`src/rtl/board_pkg.sv`:
```
`default_nettype none
// ============================================================================
// Module      : board_pkg
// Description : Shared cell/direction codes and board-init helper for the
//               Eatbean playfield datapath.
// Revision    : 1.0 - initial release
// ============================================================================
package board_pkg;

  typedef enum logic [1:0] {
    CELL_EMPTY  = 2'b00,
    CELL_PLAYER = 2'b01,
    CELL_BEAN   = 2'b10,
    CELL_WALL   = 2'b11
  } cell_e;

  typedef enum logic [1:0] {
    DIR_UP    = 2'b00,
    DIR_DOWN  = 2'b01,
    DIR_LEFT  = 2'b10,
    DIR_RIGHT = 2'b11
  } dir_e;

  localparam int MAX_SEARCH = 16;
  localparam int SCORE_MAX  = 1023;

  // Power-on contents of one cell: walled border, beans inside, hole under the player.
  function automatic logic [1:0] init_cell(input int x, input int y, input int w,
                                           input int h, input int sx, input int sy);
    logic [1:0] c;
    if (x == 0 || x == w - 1 || y == 0 || y == h - 1) begin
      c = CELL_WALL;
    end else if (x == sx && y == sy) begin
      c = CELL_EMPTY;
    end else begin
      c = CELL_BEAN;
    end
    return c;
  endfunction

endpackage
`default_nettype wire

```
`src/rtl/lfsr8.sv`:
```
`default_nettype none
// ============================================================================
// Module      : lfsr8
// Description : 8-bit Fibonacci LFSR, x^8+x^6+x^5+x^4+1, enable + sync load.
// Revision    : 1.0 - initial release
// ============================================================================
module lfsr8 (
  input  logic       clk,
  input  logic       i_load,
  input  logic [7:0] i_seed,
  input  logic       i_en,
  output logic [7:0] o_q
);

  logic [7:0] r_q;
  logic       w_fb;

  assign w_fb = r_q[7] ^ r_q[5] ^ r_q[4] ^ r_q[3];

  always_ff @(posedge clk) begin
    if (i_load) begin
      r_q <= i_seed;
    end else if (i_en) begin
      r_q <= {r_q[6:0], w_fb};
    end
  end

  assign o_q = r_q;

endmodule
`default_nettype wire

```
`src/rtl/board_engine.sv`:
```
`default_nettype none
// ============================================================================
// Module      : board_engine
// Description : Eatbean playfield: cell map, player, score, bean growth search
//               and registered renderer read port.
// Revision    : 1.0 - initial release
// ============================================================================
module board_engine
  import board_pkg::*;
#(
  parameter int         GRID_W    = 16,
  parameter int         GRID_H    = 16,
  parameter int         START_X   = 1,
  parameter int         START_Y   = 1,
  parameter logic [7:0] LFSR_SEED = 8'hA5
) (
  input  logic                      clk2,
  input  logic                      rst,
  input  logic                      key_up,
  input  logic                      key_down,
  input  logic                      key_left,
  input  logic                      key_right,
  input  logic                      menu,
  input  logic                      first_do,
  input  logic                      go_one_step,
  input  logic                      eat_apple,
  input  logic                      random_growth,
  input  logic                      null_out,
  input  logic                      game_over,
  output logic [1:0]                head,
  output logic [$clog2(GRID_W)-1:0] pos_x,
  output logic [$clog2(GRID_H)-1:0] pos_y,
  output logic [1:0]                dir,
  output logic [9:0]                score,
  output logic [11:0]               beans_left,
  output logic                      all_eaten,
  output logic                      growth_busy,
  input  logic [$clog2(GRID_W)-1:0] rd_x,
  input  logic [$clog2(GRID_H)-1:0] rd_y,
  output logic [1:0]                rd_cell
);

  localparam int XW    = $clog2(GRID_W);
  localparam int YW    = $clog2(GRID_H);
  localparam int NW    = XW + YW;
  localparam int NCELL = GRID_W * GRID_H;
  localparam int TW    = $clog2(MAX_SEARCH);

  localparam logic [11:0]   C_BEANS_INIT = 12'((GRID_W - 2) * (GRID_H - 2) - 1);
  localparam logic [9:0]    C_SCORE_MAX  = 10'(SCORE_MAX);
  localparam logic [TW-1:0] C_LAST_TRY   = TW'(MAX_SEARCH - 1);

  function automatic logic [2*NCELL-1:0] f_map_init();
    logic [2*NCELL-1:0] v;
    v = '0;
    for (int yy = 0; yy < GRID_H; yy++) begin
      for (int xx = 0; xx < GRID_W; xx++) begin
        v[(NW+1)'(2 * (yy * GRID_W + xx)) +: 2] =
          init_cell(xx, yy, GRID_W, GRID_H, START_X, START_Y);
      end
    end
    return v;
  endfunction

  localparam logic [2*NCELL-1:0] C_MAP_INIT = f_map_init();

  // Cell (x,y) lives at bits [2*{y,x} +: 2]; the whole image reloads in one cycle.
  logic [2*NCELL-1:0] r_map;
  logic [XW-1:0]      r_pos_x;
  logic [YW-1:0]      r_pos_y;
  logic [1:0]         r_dir;
  logic [9:0]         r_score;
  logic [11:0]        r_beans;
  logic               r_busy;
  logic [TW-1:0]      r_tries;
  logic [1:0]         r_head;
  logic [1:0]         r_rd_cell;

  logic               w_init;
  logic               w_frozen;
  logic               w_key_ok;
  logic               w_do_eat;
  logic               w_do_move;
  logic               w_do_start;
  logic               w_search;
  logic               w_accept;
  logic               w_giveup;
  logic [XW-1:0]      w_nx;
  logic [YW-1:0]      w_ny;
  logic [XW-1:0]      w_cx;
  logic [YW-1:0]      w_cy;
  logic [NW-1:0]      w_nidx;
  logic [NW-1:0]      w_cidx;
  logic [NW-1:0]      w_ridx;
  logic [7:0]         w_lfsr;
  logic [1:0]         w_cand_cell;
  logic               w_we;
  logic [NW-1:0]      w_waddr;
  logic [1:0]         w_wdata;

  assign w_init     = rst | first_do;
  assign w_frozen   = menu | game_over;
  assign w_key_ok   = ~(menu | first_do | go_one_step | null_out | eat_apple | random_growth);
  assign w_do_eat   = ~w_init & ~w_frozen & eat_apple;
  assign w_do_move  = ~w_init & ~w_frozen & ~eat_apple & null_out;
  assign w_do_start = ~w_init & ~w_frozen & ~eat_apple & ~null_out & random_growth & ~r_busy;
  // The search pauses during an eat so the map keeps a single write port.
  assign w_search   = ~w_init & ~w_frozen & ~eat_apple & r_busy;

  always_comb begin
    w_nx = r_pos_x;
    w_ny = r_pos_y;
    case (r_dir)
      DIR_UP:   w_ny = r_pos_y - YW'(1);
      DIR_DOWN: w_ny = r_pos_y + YW'(1);
      DIR_LEFT: w_nx = r_pos_x - XW'(1);
      default:  w_nx = r_pos_x + XW'(1);
    endcase
  end

  lfsr8 u_lfsr (
    .clk    (clk2),
    .i_load (rst),
    .i_seed (LFSR_SEED),
    .i_en   (w_search),
    .o_q    (w_lfsr)
  );

  assign w_cx = XW'({3'b000, w_lfsr[3:0]} % 7'(GRID_W));
  assign w_cy = YW'({3'b000, w_lfsr[7:4]} % 7'(GRID_H));

  assign w_nidx      = {w_ny, w_nx};
  assign w_cidx      = {w_cy, w_cx};
  assign w_ridx      = {rd_y, rd_x};
  assign w_cand_cell = r_map[{w_cidx, 1'b0} +: 2];

  assign w_accept = w_search && (w_cand_cell == CELL_EMPTY)
                 && !(w_cx == r_pos_x && w_cy == r_pos_y)
                 && !(w_cx == w_nx && w_cy == w_ny);
  assign w_giveup = w_search && !w_accept && (r_tries == C_LAST_TRY);

  assign w_we    = w_do_eat | w_accept;
  assign w_waddr = w_do_eat ? w_nidx : w_cidx;
  assign w_wdata = w_do_eat ? CELL_EMPTY : CELL_BEAN;

  always_ff @(posedge clk2) begin
    if (w_init) begin
      r_map <= C_MAP_INIT;
    end else if (w_we) begin
      r_map[{w_waddr, 1'b0} +: 2] <= w_wdata;
    end
  end

  always_ff @(posedge clk2) begin
    if (w_init) begin
      r_pos_x   <= XW'(START_X);
      r_pos_y   <= YW'(START_Y);
      r_dir     <= DIR_RIGHT;
      r_score   <= '0;
      r_beans   <= C_BEANS_INIT;
      r_busy    <= 1'b0;
      r_tries   <= '0;
      r_head    <= CELL_EMPTY;
      r_rd_cell <= CELL_EMPTY;
    end else begin
      r_head    <= r_map[{w_nidx, 1'b0} +: 2];
      r_rd_cell <= (rd_x == r_pos_x && rd_y == r_pos_y) ? CELL_PLAYER
                                                         : r_map[{w_ridx, 1'b0} +: 2];

      if (w_key_ok) begin
        if (key_up) begin
          r_dir <= DIR_UP;
        end else if (key_down) begin
          r_dir <= DIR_DOWN;
        end else if (key_left) begin
          r_dir <= DIR_LEFT;
        end else if (key_right) begin
          r_dir <= DIR_RIGHT;
        end
      end

      if (w_do_eat | w_do_move) begin
        r_pos_x <= w_nx;
        r_pos_y <= w_ny;
      end

      if (w_do_eat && r_score != C_SCORE_MAX) begin
        r_score <= r_score + 10'd1;
      end

      if (w_do_eat) begin
        if (r_beans != 12'd0) begin
          r_beans <= r_beans - 12'd1;
        end
      end else if (w_accept) begin
        r_beans <= r_beans + 12'd1;
      end

      if (w_do_start) begin
        r_busy  <= 1'b1;
        r_tries <= '0;
      end else if (w_accept | w_giveup) begin
        r_busy <= 1'b0;
      end else if (w_search) begin
        r_tries <= r_tries + TW'(1);
      end
    end
  end

  assign head        = r_head;
  assign pos_x       = r_pos_x;
  assign pos_y       = r_pos_y;
  assign dir         = r_dir;
  assign score       = r_score;
  assign beans_left  = r_beans;
  assign all_eaten   = (r_beans == 12'd0);
  assign growth_busy = r_busy;
  assign rd_cell     = r_rd_cell;

endmodule
`default_nettype wire

```
`config.mk`:
```
export PLATFORM = asap7
export DESIGN_NAME = board_engine
export DESIGN_NICKNAME = d
export VERILOG_FILES = /design/src/rtl/board_pkg.sv /design/src/rtl/lfsr8.sv /design/src/rtl/board_engine.sv
export SDC_FILE = /design/constraint.sdc
export NUM_CORES = 1
export LEC_CHECK = 0
export ABC_CLOCK_PERIOD_IN_PS = 610
export BUFFER_PORTS_ARGS = -buffer_cell BUFx2_ASAP7_75t_R
export CAP_MARGIN = 20
export CORE_ASPECT_RATIO = 1.75
export CORE_MARGIN = 1.5
export CORE_UTILIZATION = 48
export CORNER = TC
export DETAILED_ROUTE_END_ITERATION = 8
export PLACE_DENSITY = 0.8
export SLEW_MARGIN = 5
export SYNTH_ARGS = -nofsm -noshare
export SYNTH_HDL_FRONTEND = slang
export SYNTH_SLANG_ARGS = --single-unit
```
`constraint.sdc`:
```
# times in ps, capacitances in fF
create_clock -name clk2 -period 610 [get_ports clk2]
set_input_delay 61 -clock clk2 [delete_from_list [all_inputs] [get_ports clk2]]
set_output_delay 61 -clock clk2 [all_outputs]
set_load 1 [all_outputs]
```
==> results of run 1 <==
-- metrics by stage --
stage	hold WS (ps)	util	setup slack [ps]	area (µm²)
after CTS	9.31	0.499	34.2	410
after global routing	7.99	0.499	7.57	411
final	9.50	0.499	-6.69	411
after global placement	54.4	0.489	41.5	402
after detailed placement	54.6	0.489	35.9	402
after floorplan	52.8	-	5.31	400
-- flip-flops by register name (all words and copies together), names as in the netlist --
register     flops
dir              2
u_lfsr.o_q       8
score           10
head             2
pos_y            4
r_map          286
rd_cell          2
pos_x            4
growth_busy      1
beans_left      12
r_tries          4
-- cell usage after synthesis (all sizes together) (6+ instances only) --
cell type  number  share of area
AO221         132          0.048
NAND3           7         0.0028
AO31           13         0.0076
AOI21         162          0.047
OAI21          46          0.013
XNOR2          38          0.015
OR4            75          0.019
AND2          335          0.073
OA211         275          0.080
AND5           23         0.0067
DFFHQN        335           0.24
OR5            12         0.0035
AO21          238          0.052
AOI221          7         0.0036
AOI22           6         0.0022
NOR2           57          0.012
INV           241          0.026
AOI211         30          0.013
AO32           22         0.0064
OA21          139          0.035
AND3          281          0.062
OR2            51          0.011
NOR3           10         0.0040
OR3           180          0.039
XOR2           13         0.0052
NAND2         279          0.061
AND4          110          0.028
BUF           343          0.064
-- power groups by stage --
stage | Clock [W] | Combinational (W) | Sequential, W
global route | 0.000509 | 0.000136 | 0.000648
global placement | 0 | 0.000129 | 0.000673
detailed placement | 0 | 0.000129 | 0.000673
floorplan | 0 | 0.000103 | 0.000673
CTS | 0.000492 | 0.000130 | 0.000651
finish | 0.000504 | 0.000136 | 0.000648
-- worst max-delay path by stage --
stage,startpoint,cells after the start,to,slack [ps]
final,u_lfsr.o_q[0]$_SDFFE_PP1P_,12,r_map[125]$_SDFFE_PP1P_,-7
after global routing,u_lfsr.o_q[1]$_SDFFE_PP0P_,14,r_map[61]$_SDFFE_PP1P_,8
after CTS,u_lfsr.o_q[1]$_SDFFE_PP0P_,14,r_map[61]$_SDFFE_PP1P_,34
after detailed placement,u_lfsr.o_q[1]$_SDFFE_PP0P_,14,r_map[59]$_SDFFE_PP1P_,36
after global placement,u_lfsr.o_q[1]$_SDFFE_PP0P_,13,r_map[307]$_SDFFE_PP0P_,42
after floorplan,dir[1]$_SDFFE_PP1P_,18,r_map[35]$_SDFFE_PP0P_,5
-- tightest hold or removal path, delay by kind of cell --
family	cells	cell delay [ps]
AOI/OAI and AO/OA	1	19
buffers and inverters	2	39
-- logic make-up after synthesis --
group	share of synthesized area
xor gates and xnor gates	0.0205
and+or+nand+nor	0.323
DFF	0.244
AOI/OAI and AO/OA	0.320
buffers and inverters	0.0904
adders and majority gates	0.00153
-- layer usage --
metal	vias up	GRT usage	routed length, µm
M1	12400	-	-
M2	18900	0.292	3320
M3	4401	0.354	7320
M4	1162	0.0413	2370
M5	60	0.150	2280
M6	18	0.0000604	49
M7	-	0.00575	63
-- layout make-up --
type	count	area share
Multi-Input combinational cell	2568	0.648
Timing Repair Buffer	205	0.0495
Sequential cell	335	0.238
Inverter	241	0.0259
Clock buffer	29	0.0172
Clock inverter	5	0.00192
Tap cell	280	0.0199
-- layout by cell type (no fill, tap or decap), types with 7 or more instances in the layout --
master / synthesis / routed
XNOR2x2: 38 / 38
AO21x1: 238 / 238
OAI21x1: 46 / 46
BUFx3: 21 / 99
AO31x2: 13 / 13
OR4x1: 75 / 75
AND2x2: 335 / 335
AO32x1: 22 / 22
BUFx16f: 0 / 16
OA21x2: 139 / 139
XOR2x2: 13 / 13
OR2x2: 51 / 51
OR3x1: 178 / 178
AO221x1: 132 / 132
AND5x1: 23 / 23
NOR2x1: 57 / 57
DFFHQNx1: 335 / 333
AND4x1: 108 / 108
NOR3x1: 10 / 10
AOI211x1: 30 / 30
OA211x2: 275 / 275
AND3x1: 280 / 280
NAND2x1: 279 / 279
BUFx2: 317 / 64
BUFx10: 0 / 11
INVx1: 239 / 236
NAND3x1: 7 / 7
AOI21x1: 162 / 162
AOI221x1: 7 / 7
OR5x1: 12 / 12
BUFx6f: 2 / 36
-- repair_timing --
action / 4_1_cts / 5_1_grt
hold endpoints to repair: 6 / 0
gates resized for setup: 0 / 0
hold buffers: 4 / 0
setup buffers: 0 / 0
==> flow_summary_export.csv, run 1 <==
group,metric,value,unit
die,num_io_pins,59,
final_layout,n_antenna_cell,0,
clock_network,insertion_delay,98,ps
synthesis,yosys.cell_types.count,43,
final_layout,layout-area-overhead-vs-synth,2.71,%
worst_setup_path,timing.critical_path.max_delay_family,"simple AND/OR/NAND/NOR gates",
timing,rsz0062_at_grt,"false",
worst_setup_path,startpoint_type,"flop",
drt,totalWireLength,15.4,mm
die,core_region_area,823,µm²
worst_setup_path,critPathSlowestCell,"OA211x2",
synthesis,synth.yosys.seq_area_share,0.244,
global_route,grt_first_pass_wirelength,21.0,mm
place,dp_cells,3624,
final_layout,seqCellArea,97.7,µm²
final_layout,area_occupied_by_multi_input_gates,266,µm²
synthesis,synth-seq-cells,335,
synthesis,synth_nets,3511,
global_route,maximum_number_of_pins_on_one_net_before_global_route_repair,139,
power,worst_ir_drop_vdd,0.00393,V
power,power.net_switching,0.000344,W
timing,period_share,1.01,
die,chipWidth,24.8,µm
clock_network,cts_buffers,19,
die,die_area,1020,µm²
power,p_per_area,3140,nW/µm²
clock_network,cts-root-buf,"BUFx8",
worst_setup_path,max_stage_delay,77,ps
timing,clock-skew-final,11.9,ps
power,leakagePower,427,nW
hold_path,hold_end,"rd_cell[1]$_SDFF_PP0_",
drt,route.detailed.vias_per_inst,10.1,
status,run_status,"finished, violations left",
hold_path,min-delay-path-class,"in2reg",
power,switching_share,0.267,
clock_network,cts_tree,"done",
place,numPortBuffers,58,
clock_network,clkTransAtPathRegs,19,ps
run,max_cap_viol_count,0,
die,cell_rows,140,
worst_setup_path,timing.reg2reg.worst_path_depth,12,
timing,postLayoutSetupSlackWorst,-6.69,ps
worst_setup_path,reg2reg_capture_point,"r_map[125]$_SDFFE_PP1P_",
power,clockPowerShare,0.391,
worst_setup_path,worstSetupEndpointType,"flop",
global_route,grt_util_all_layers,0.171,
power,power_frac_comb,0.106,
timing,finalHoldViolCount,0,
worst_setup_path,cp_cell_sequence,"BUFx6f, OA211x2, OR3x1, AND3x1, OA21x2, OR5x1, NAND3x1, AND2x2, BUFx10, BUFx3, NAND2x1, AO221x1",
clock_network,htreeDepth,1,
worst_setup_path,r2r_start,"u_lfsr.o_q[0]$_SDFFE_PP1P_",
synthesis,postSynthCellCount,3487,
timing,setup_violations,3,
hold_path,min_from,"rd_y[2]",
timing,timing.fmax,1620,MHz
power,power.share.sequential,0.503,
final_layout,num-nets-final,3394,
place,finalWeightedCongestion,0.775,
synthesis,synthesis.yosys.warnings,1,
synthesis,synth_area_per_cell,0.115,µm²
die,die-height,41.2,µm
synthesis,syn-cell-area,400,µm²
final_layout,fillCellCount,4198,
timing,slew_violations,0,
worst_setup_path,worstPathArrival,702,ps
drt,vias,37000,
clock_network,max-clock-path-buffers,3,
clock_network,numClockSinks,335,
global_route,number_of_global_route_vias_before_repair,31600,
timing,setup_total_negative_slack,-16.1,ps
power,totalPowerFinal,0.00129,W
die,start_util,0.486,
worst_setup_path,critical_path_required,695,ps
synthesis,synth_ff_type,"DFFHQNx1",
place,dp_hpwl,11.2,mm
drt,drtAntennaViolNets,0,
worst_setup_path,worst-path-buf-inv,3,
final_layout,final_cells,3663,
timing,rel_slew_slack,0.163,
worst_setup_path,crit_type,"reg2reg",
synthesis,proportion_of_register_bits_with_asynchronous_set_or_reset_after_synthesis,0,
timing,final.min_clock_period,617,ps
hold_path,min_delay_path_depth,3,
drt,detail_route.wl_per_cell,4.20,µm
final_layout,drive_gt1_frac,0.336,
worst_setup_path,critPathMaxFanout,43,
global_route,grt.overflow.total,0,
timing,tightest_slew,268,ps
drt,drt_pass1_iterations,6,
drt,number_of_drc_violations_after_detailed_routing,0,
drt,drt_iter0_markers,1225,
status,failed_checks,"negative setup slack",
power,intPower,0.000944,W
worst_setup_path,reg2reg_slack,-7,ps
No activity file was read; power rests on OpenSTA's default activity.
==> run 2: changes to the inputs <==
==> constraint.sdc (replaced) <==
# times in ps, capacitances in fF
create_clock -name clk2 -period 610 [get_ports clk2]
set_input_delay 122 -clock clk2 [delete_from_list [all_inputs] [get_ports clk2]]
set_output_delay 122 -clock clk2 [all_outputs]
set_load 1 [all_outputs]
==> run 2 against run 1 <==
Effect of this change: the flow still finishes with violations (negative setup slack); critical path type unchanged; sequential cell count is the same; wire length shrank 0.29%; via count grew 0.48%; largest cell class unchanged; combinational power is essentially flat; power grew 1.6%.
==> flow_summary_export.csv, run 2 (synthesis gave the netlist of run 1 again) <==
group,metric,value,unit
power,worst_ir_drop_vdd,0.00487,V
place,numPortBuffers,58,
clock_network,cts_buffers,20,
power,clockPowerShare,0.399,
power,power_frac_comb,0.105,
drt,vias,37200,
timing,period_share,1.02,
timing,clock-skew-final,15.7,ps
worst_setup_path,critPathMaxFanout,41,
power,intPower,0.000961,W
worst_setup_path,worstPathArrival,713,ps
timing,timing.fmax,1610,MHz
place,placement.cell_area,407,µm²
global_route,number_of_global_route_vias_before_repair,32100,
status,failed_checks,"negative setup slack",
drt,route.detailed.vias_per_inst,10.0,
place,dp_hpwl,11.2,mm
timing,finalHoldViolCount,0,
final_layout,fillCellCount,4186,
clock_network,numClockSinks,335,
die,start_util,0.486,
clock_network,insertion_delay,103,ps
clock_network,cts-root-buf,"BUFx8",
worst_setup_path,worstSetupEndpointType,"flop",
die,cell_rows,140,
timing,final.min_clock_period,621,ps
global_route,grt_util_all_layers,0.171,
die,die_area,1020,µm²
final_layout,num-nets-final,3435,
timing,postLayoutSetupSlackWorst,-11.4,ps
timing,tightest_slew,292,ps
die,chipWidth,24.8,µm
final_layout,n_antenna_cell,0,
worst_setup_path,crit_type,"reg2reg",
clock_network,htreeDepth,1,
timing,rel_slew_slack,0.0873,
drt,drt_pass1_iterations,5,
status,run_status,"finished, violations left",
power,p_per_area,3140,nW/µm²
final_layout,mostFrequentLayoutCell,"AND2x2",
final_layout,final_cell_mix,"AND2x2 (335), DFFHQNx1 (333), AND3x1 (280)",
final_layout,layout.cell_area.non_filler,417,µm²
worst_setup_path,startpoint_type,"flop",
clock_network,clkTransAtPathRegs,18,ps
timing,slew_violations,0,
global_route,grt_first_pass_wirelength,20.9,mm
worst_setup_path,critical_path_required,702,ps
clock_network,max-clock-path-buffers,3,
power,leakagePower,441,nW
die,core_region_area,823,µm²
timing,setup_violations,16,
power,power.share.sequential,0.496,
final_layout,regMostFlops,"r_map",
run,max_cap_viol_count,0,
power,power.net_switching,0.000347,W
final_layout,drive_gt1_frac,0.344,
die,die-height,41.2,µm
timing,hold-worst-slack,54.2,ps
final_layout,layout-area-overhead-vs-synth,4.23,%
final_layout,largest_register_ffs,286,
hold_path,min-delay-path-class,"reg2reg",
die,num_io_pins,59,
drt,drtAntennaViolNets,0,
drt,detail_route.wl_per_cell,4.14,µm
drt,totalWireLength,15.3,mm
drt,drt_iter0_markers,1226,
place,finalWeightedCongestion,0.760,
clock_network,postCtsHoldBufs,0,
final_layout,post_layout_util,0.507,
global_route,grt.overflow.total,0,
drt,number_of_drc_violations_after_detailed_routing,0,
clock_network,cts_tree,"done",
power,switching_share,0.265,
global_route,maximum_number_of_pins_on_one_net_before_global_route_repair,91,
## run 2: metal layers
metal  part of all wire  wire [µm]  global-route usage
M7                0.015        230              0.0214
M6               0.0033         50             0.00193
M3                 0.46       7120               0.343
M4                 0.16       2440              0.0497
M5                 0.14       2170               0.144
M2                 0.22       3350               0.290
## run 2: cell type report
class | count | area, µm² | area share
inverter | 241 | 10.6 | 0.0255
multi-input combinational | 2568 | 266 | 0.638
timing repair buffer | 245 | 25.5 | 0.0612
clock buffer | 29 | 7.35 | 0.0176
clock inverter | 6 | 1.39 | 0.00332
tap | 280 | 8.16 | 0.0196
sequential | 335 | 97.7 | 0.235
## run 2: final timing paths
check                                                 from                 endpoint  slack [ps]  cells past startpoint
worst min register to register     r_map[192]$_SDFFE_PP1P_  r_map[192]$_SDFFE_PP1P_          54                      1
worst max register to register  u_lfsr.o_q[0]$_SDFFE_PP1P_  r_map[171]$_SDFFE_PP1P_         -11                     14
worst min-delay path               r_map[192]$_SDFFE_PP1P_  r_map[192]$_SDFFE_PP1P_          54                      1
worst max-delay path            u_lfsr.o_q[0]$_SDFFE_PP1P_  r_map[171]$_SDFFE_PP1P_         -11                     14
## run 2: power groups by stage
stage          sequential, W  combinational [W]  clock (W)
6_report            0.000649           0.000137   0.000522
5_1_grt             0.000648           0.000138   0.000532
4_1_cts             0.000651           0.000132   0.000515
3_5_place_dp        0.000673           0.000132          0
3_3_place_gp        0.000673           0.000131          0
2_1_floorplan       0.000673           0.000103          0
## run 2: worst max-delay path, stage by stage (launching register included)
cell      delay [ps]
DFFHQNx2          83
BUFx10            41
BUFx4f            51
OR4x1             36
OA31x2            27
OA21x2            22
AOI221x1          24
OA31x2            43
AO221x1           27
OAI21x1           27
BUFx6f            37
AND3x1            22
BUFx10            28
AND3x1            38
OR3x1             29
## run 2: repair_timing
item	CTS	global route
setup buffers	0	1
setup endpoints to repair	0	15
resized for setup	0	6
## run 2: metrics by stage
step,setup slack [ps],total power [W],TNS (ps),instances
final,-11.4,0.00131,-64.5,3704
after floorplan,5.31,0.000776,0,3487
after CTS,33.2,0.00130,0,3701
after detailed placement,23.3,0.000805,0,3666
after global placement,27.7,0.000804,0,3666
after global routing,-5.38,0.00132,-21.2,3704
==> run 3: changes to the inputs <==
Settings changed: CORE_UTILIZATION 48 to 30, PLACE_DENSITY 0.8 to 0.6.
==> run 3 against run 2 <==
Effect of this change: the flow still finishes with violations (negative setup slack); via count rose by 1.5%; power increased by 13%; core utilization shrank 18 points; clock-buffer cell count is 2 higher; clock skew decreased by 5.9 ps; combinational power up 4%; sequential share of layout area decreased by 0.57 points; global-route usage fell by 4.2 points; maximum frequency grew 1.1%; worst hold slack gained 1.3 ps; critical endpoint is now r_map[11]$_SDFFE_PP1P_; highest routed layer unchanged.
==> flow_summary_export.csv, run 3 (synthesis gave the netlist of run 1 again) <==
group,metric,value,unit
worst_setup_path,worstSetupEndpointType,"flop",
place,numPortBuffers,58,
die,die_area,1570,µm²
global_route,grt_first_pass_wirelength,23.3,mm
final_layout,layout-area-overhead-vs-synth,6.84,%
final_layout,final_cells,3900,
worst_setup_path,reg2reg_slack,-4,ps
final_layout,mostFrequentLayoutCell,"AND2x2",
status,failed_checks,"negative setup slack",
worst_setup_path,max_stage_delay,83,ps
final_layout,regMostFlops,"r_map",
worst_setup_path,worst-path-buf-inv,4,
worst_setup_path,timing.critical_path.max_delay_family,"compound AO/OA/AOI/OAI gates",
die,chipWidth,30.6,µm
worst_setup_path,cpMostUsedCell,"AO221x1",
global_route,grt.overflow.total,0,
timing,slew_violations,0,
clock_network,htreeDepth,1,
power,worst_ir_drop_vdd,0.00206,V
place,finalWeightedCongestion,0.727,
final_layout,largest_register_ffs,286,
global_route,maximum_number_of_pins_on_one_net_before_global_route_repair,77,
drt,totalWireLength,17.6,mm
timing,tightest_slew,212,ps
worst_setup_path,critical_path_required,680,ps
status,run_status,"finished, violations left",
run,max_cap_viol_count,0,
global_route,grt_util_all_layers,0.129,
drt,number_of_drc_violations_after_detailed_routing,0,
place,dp_hpwl,13.1,mm
worst_setup_path,worstPathArrival,685,ps
drt,vias,37700,
worst_setup_path,critPathMaxFanout,38,
clock_network,numClockSinks,335,
clock_network,max-clock-path-buffers,3,
die,core_region_area,1320,µm²
drt,route.detailed.vias_per_inst,9.67,
clock_network,clkTransAtPathRegs,18,ps
final_layout,fillCellCount,6231,
timing,finalHoldViolCount,0,
worst_setup_path,critPathSlowestCell,"DFFHQNx3",
worst_setup_path,startpoint_type,"flop",
worst_setup_path,crit_type,"reg2reg",
worst_setup_path,cp_cell_sequence,"BUFx10, AND2x4, AND3x1, AO221x1, AOI221x1, OA31x2, AO221x1, OAI21x1, BUFx3, AND4x1, BUFx6f, BUFx6f, NAND2x1, AO221x1",
place,dp_cells,3865,
drt,drt_iter0_markers,1033,
die,cell_rows,178,
timing,final.min_clock_period,614,ps
power,p_per_area,3460,nW/µm²
die,start_util,0.302,
die,num_io_pins,59,
timing,setup_violations,3,
global_route,number_of_global_route_vias_before_repair,31300,
timing,timing.fmax,1630,MHz
clock_network,cts_buffers,20,
clock_network,insertion_delay,86,ps
final_layout,drive_gt1_frac,0.350,
timing,rel_slew_slack,0.339,
final_layout,final_cell_mix,"AND2x2 (334), DFFHQNx1 (332), AND3x1 (280)",
timing,postLayoutSetupSlackWorst,-4.40,ps
die,die-height,51.3,µm
final_layout,num-nets-final,3466,
clock_network,cts_tree,"done",
final_layout,n_antenna_cell,0,
timing,rsz0062_at_grt,"false",
drt,drt_pass1_iterations,5,
power,leakagePower,453,nW
hold_path,min-delay-path-class,"reg2reg",
drt,detail_route.wl_per_cell,4.52,µm
place,pre_cts_ws,-4.56,ps
timing,period_share,1.01,
drt,drtAntennaViolNets,0,
timing,clock-skew-final,9.75,ps
clock_network,cts-root-buf,"BUFx16f",
[run 3: report_power, final]
| group | switching (W) | total (W) | internal, W |
|---|---|---|---|
| combinational | 0.0000870 | 0.000142 | 0.0000542 |
| clock | 0.000268 | 0.000688 | 0.000420 |
| sequential | 0.000000529 | 0.000650 | 0.000649 |
| total | 0.000355 | 0.00148 | 0.00112 |
[run 3: path summary, 6_finish.rpt]
path	startpoint	to	cells after the start
max	u_lfsr.o_q[0]$_SDFFE_PP1P_	r_map[11]$_SDFFE_PP1P_	14
min	r_map[160]$_SDFFE_PP1P_	r_map[160]$_SDFFE_PP1P_	1
max reg2reg	u_lfsr.o_q[0]$_SDFFE_PP1P_	r_map[11]$_SDFFE_PP1P_	14
min reg2reg	r_map[160]$_SDFFE_PP1P_	r_map[160]$_SDFFE_PP1P_	1
[run 3: stage by stage]
stage | hold slack [ps] | instance area [µm²] | setup TNS (ps) | utilization | total power (W)
after floorplan | 52.8 | 400 | 0 | - | 0.000776
after global placement | 54.4 | 415 | -1.21 | 0.313 | 0.000810
after detailed placement | 55.3 | 415 | -7.02 | 0.313 | 0.000810
after CTS | 55.4 | 426 | 0 | 0.322 | 0.00147
after global routing | 57.0 | 427 | 0 | 0.323 | 0.00149
final | 55.5 | 427 | -7.50 | 0.323 | 0.00148
[run 3: per-layer routing]
| metal | part of all wire | GRT usage | wire length, µm |
|---|---|---|---|
| M4 | 0.11 | 0.0232 | 1920 |
| M2 | 0.26 | 0.220 | 4530 |
| M6 | 0.00096 | 0.000276 | 17 |
| M3 | 0.50 | 0.282 | 8900 |
| M7 | 0.0069 | 0.00767 | 121 |
| M5 | 0.12 | 0.0981 | 2160 |
[run 3: cell type report]
class	count	area (µm²)	area share
clock buffers	31	11.4	0.0266
flip-flops and latches	335	97.8	0.229
well taps	446	13.0	0.0304
clock inverters	3	0.277	0.000649
inverters	241	10.6	0.0249
repair buffers	276	28.0	0.0655
multi-input cells	2568	266	0.623
[run 3: worst register-to-register path: stages (launching register included)]
cell and delay, ps:
DFFHQNx3 83, BUFx10 39, AND2x4 88, AND3x1 30, AO221x1 39, AOI221x1 32
OA31x2 48, AO221x1 32, OAI21x1 24, BUFx3 38, AND4x1 27, BUFx6f 26
BUFx6f 43, NAND2x1 20, AO221x1 30
[run 3: repair_timing]
action | 4_1_cts | 5_1_grt
hold buffers | 0 | 0
setup buffers | 0 | 0
gates resized for setup | 0 | 5
endpoints found under the setup margin | 0 | 64
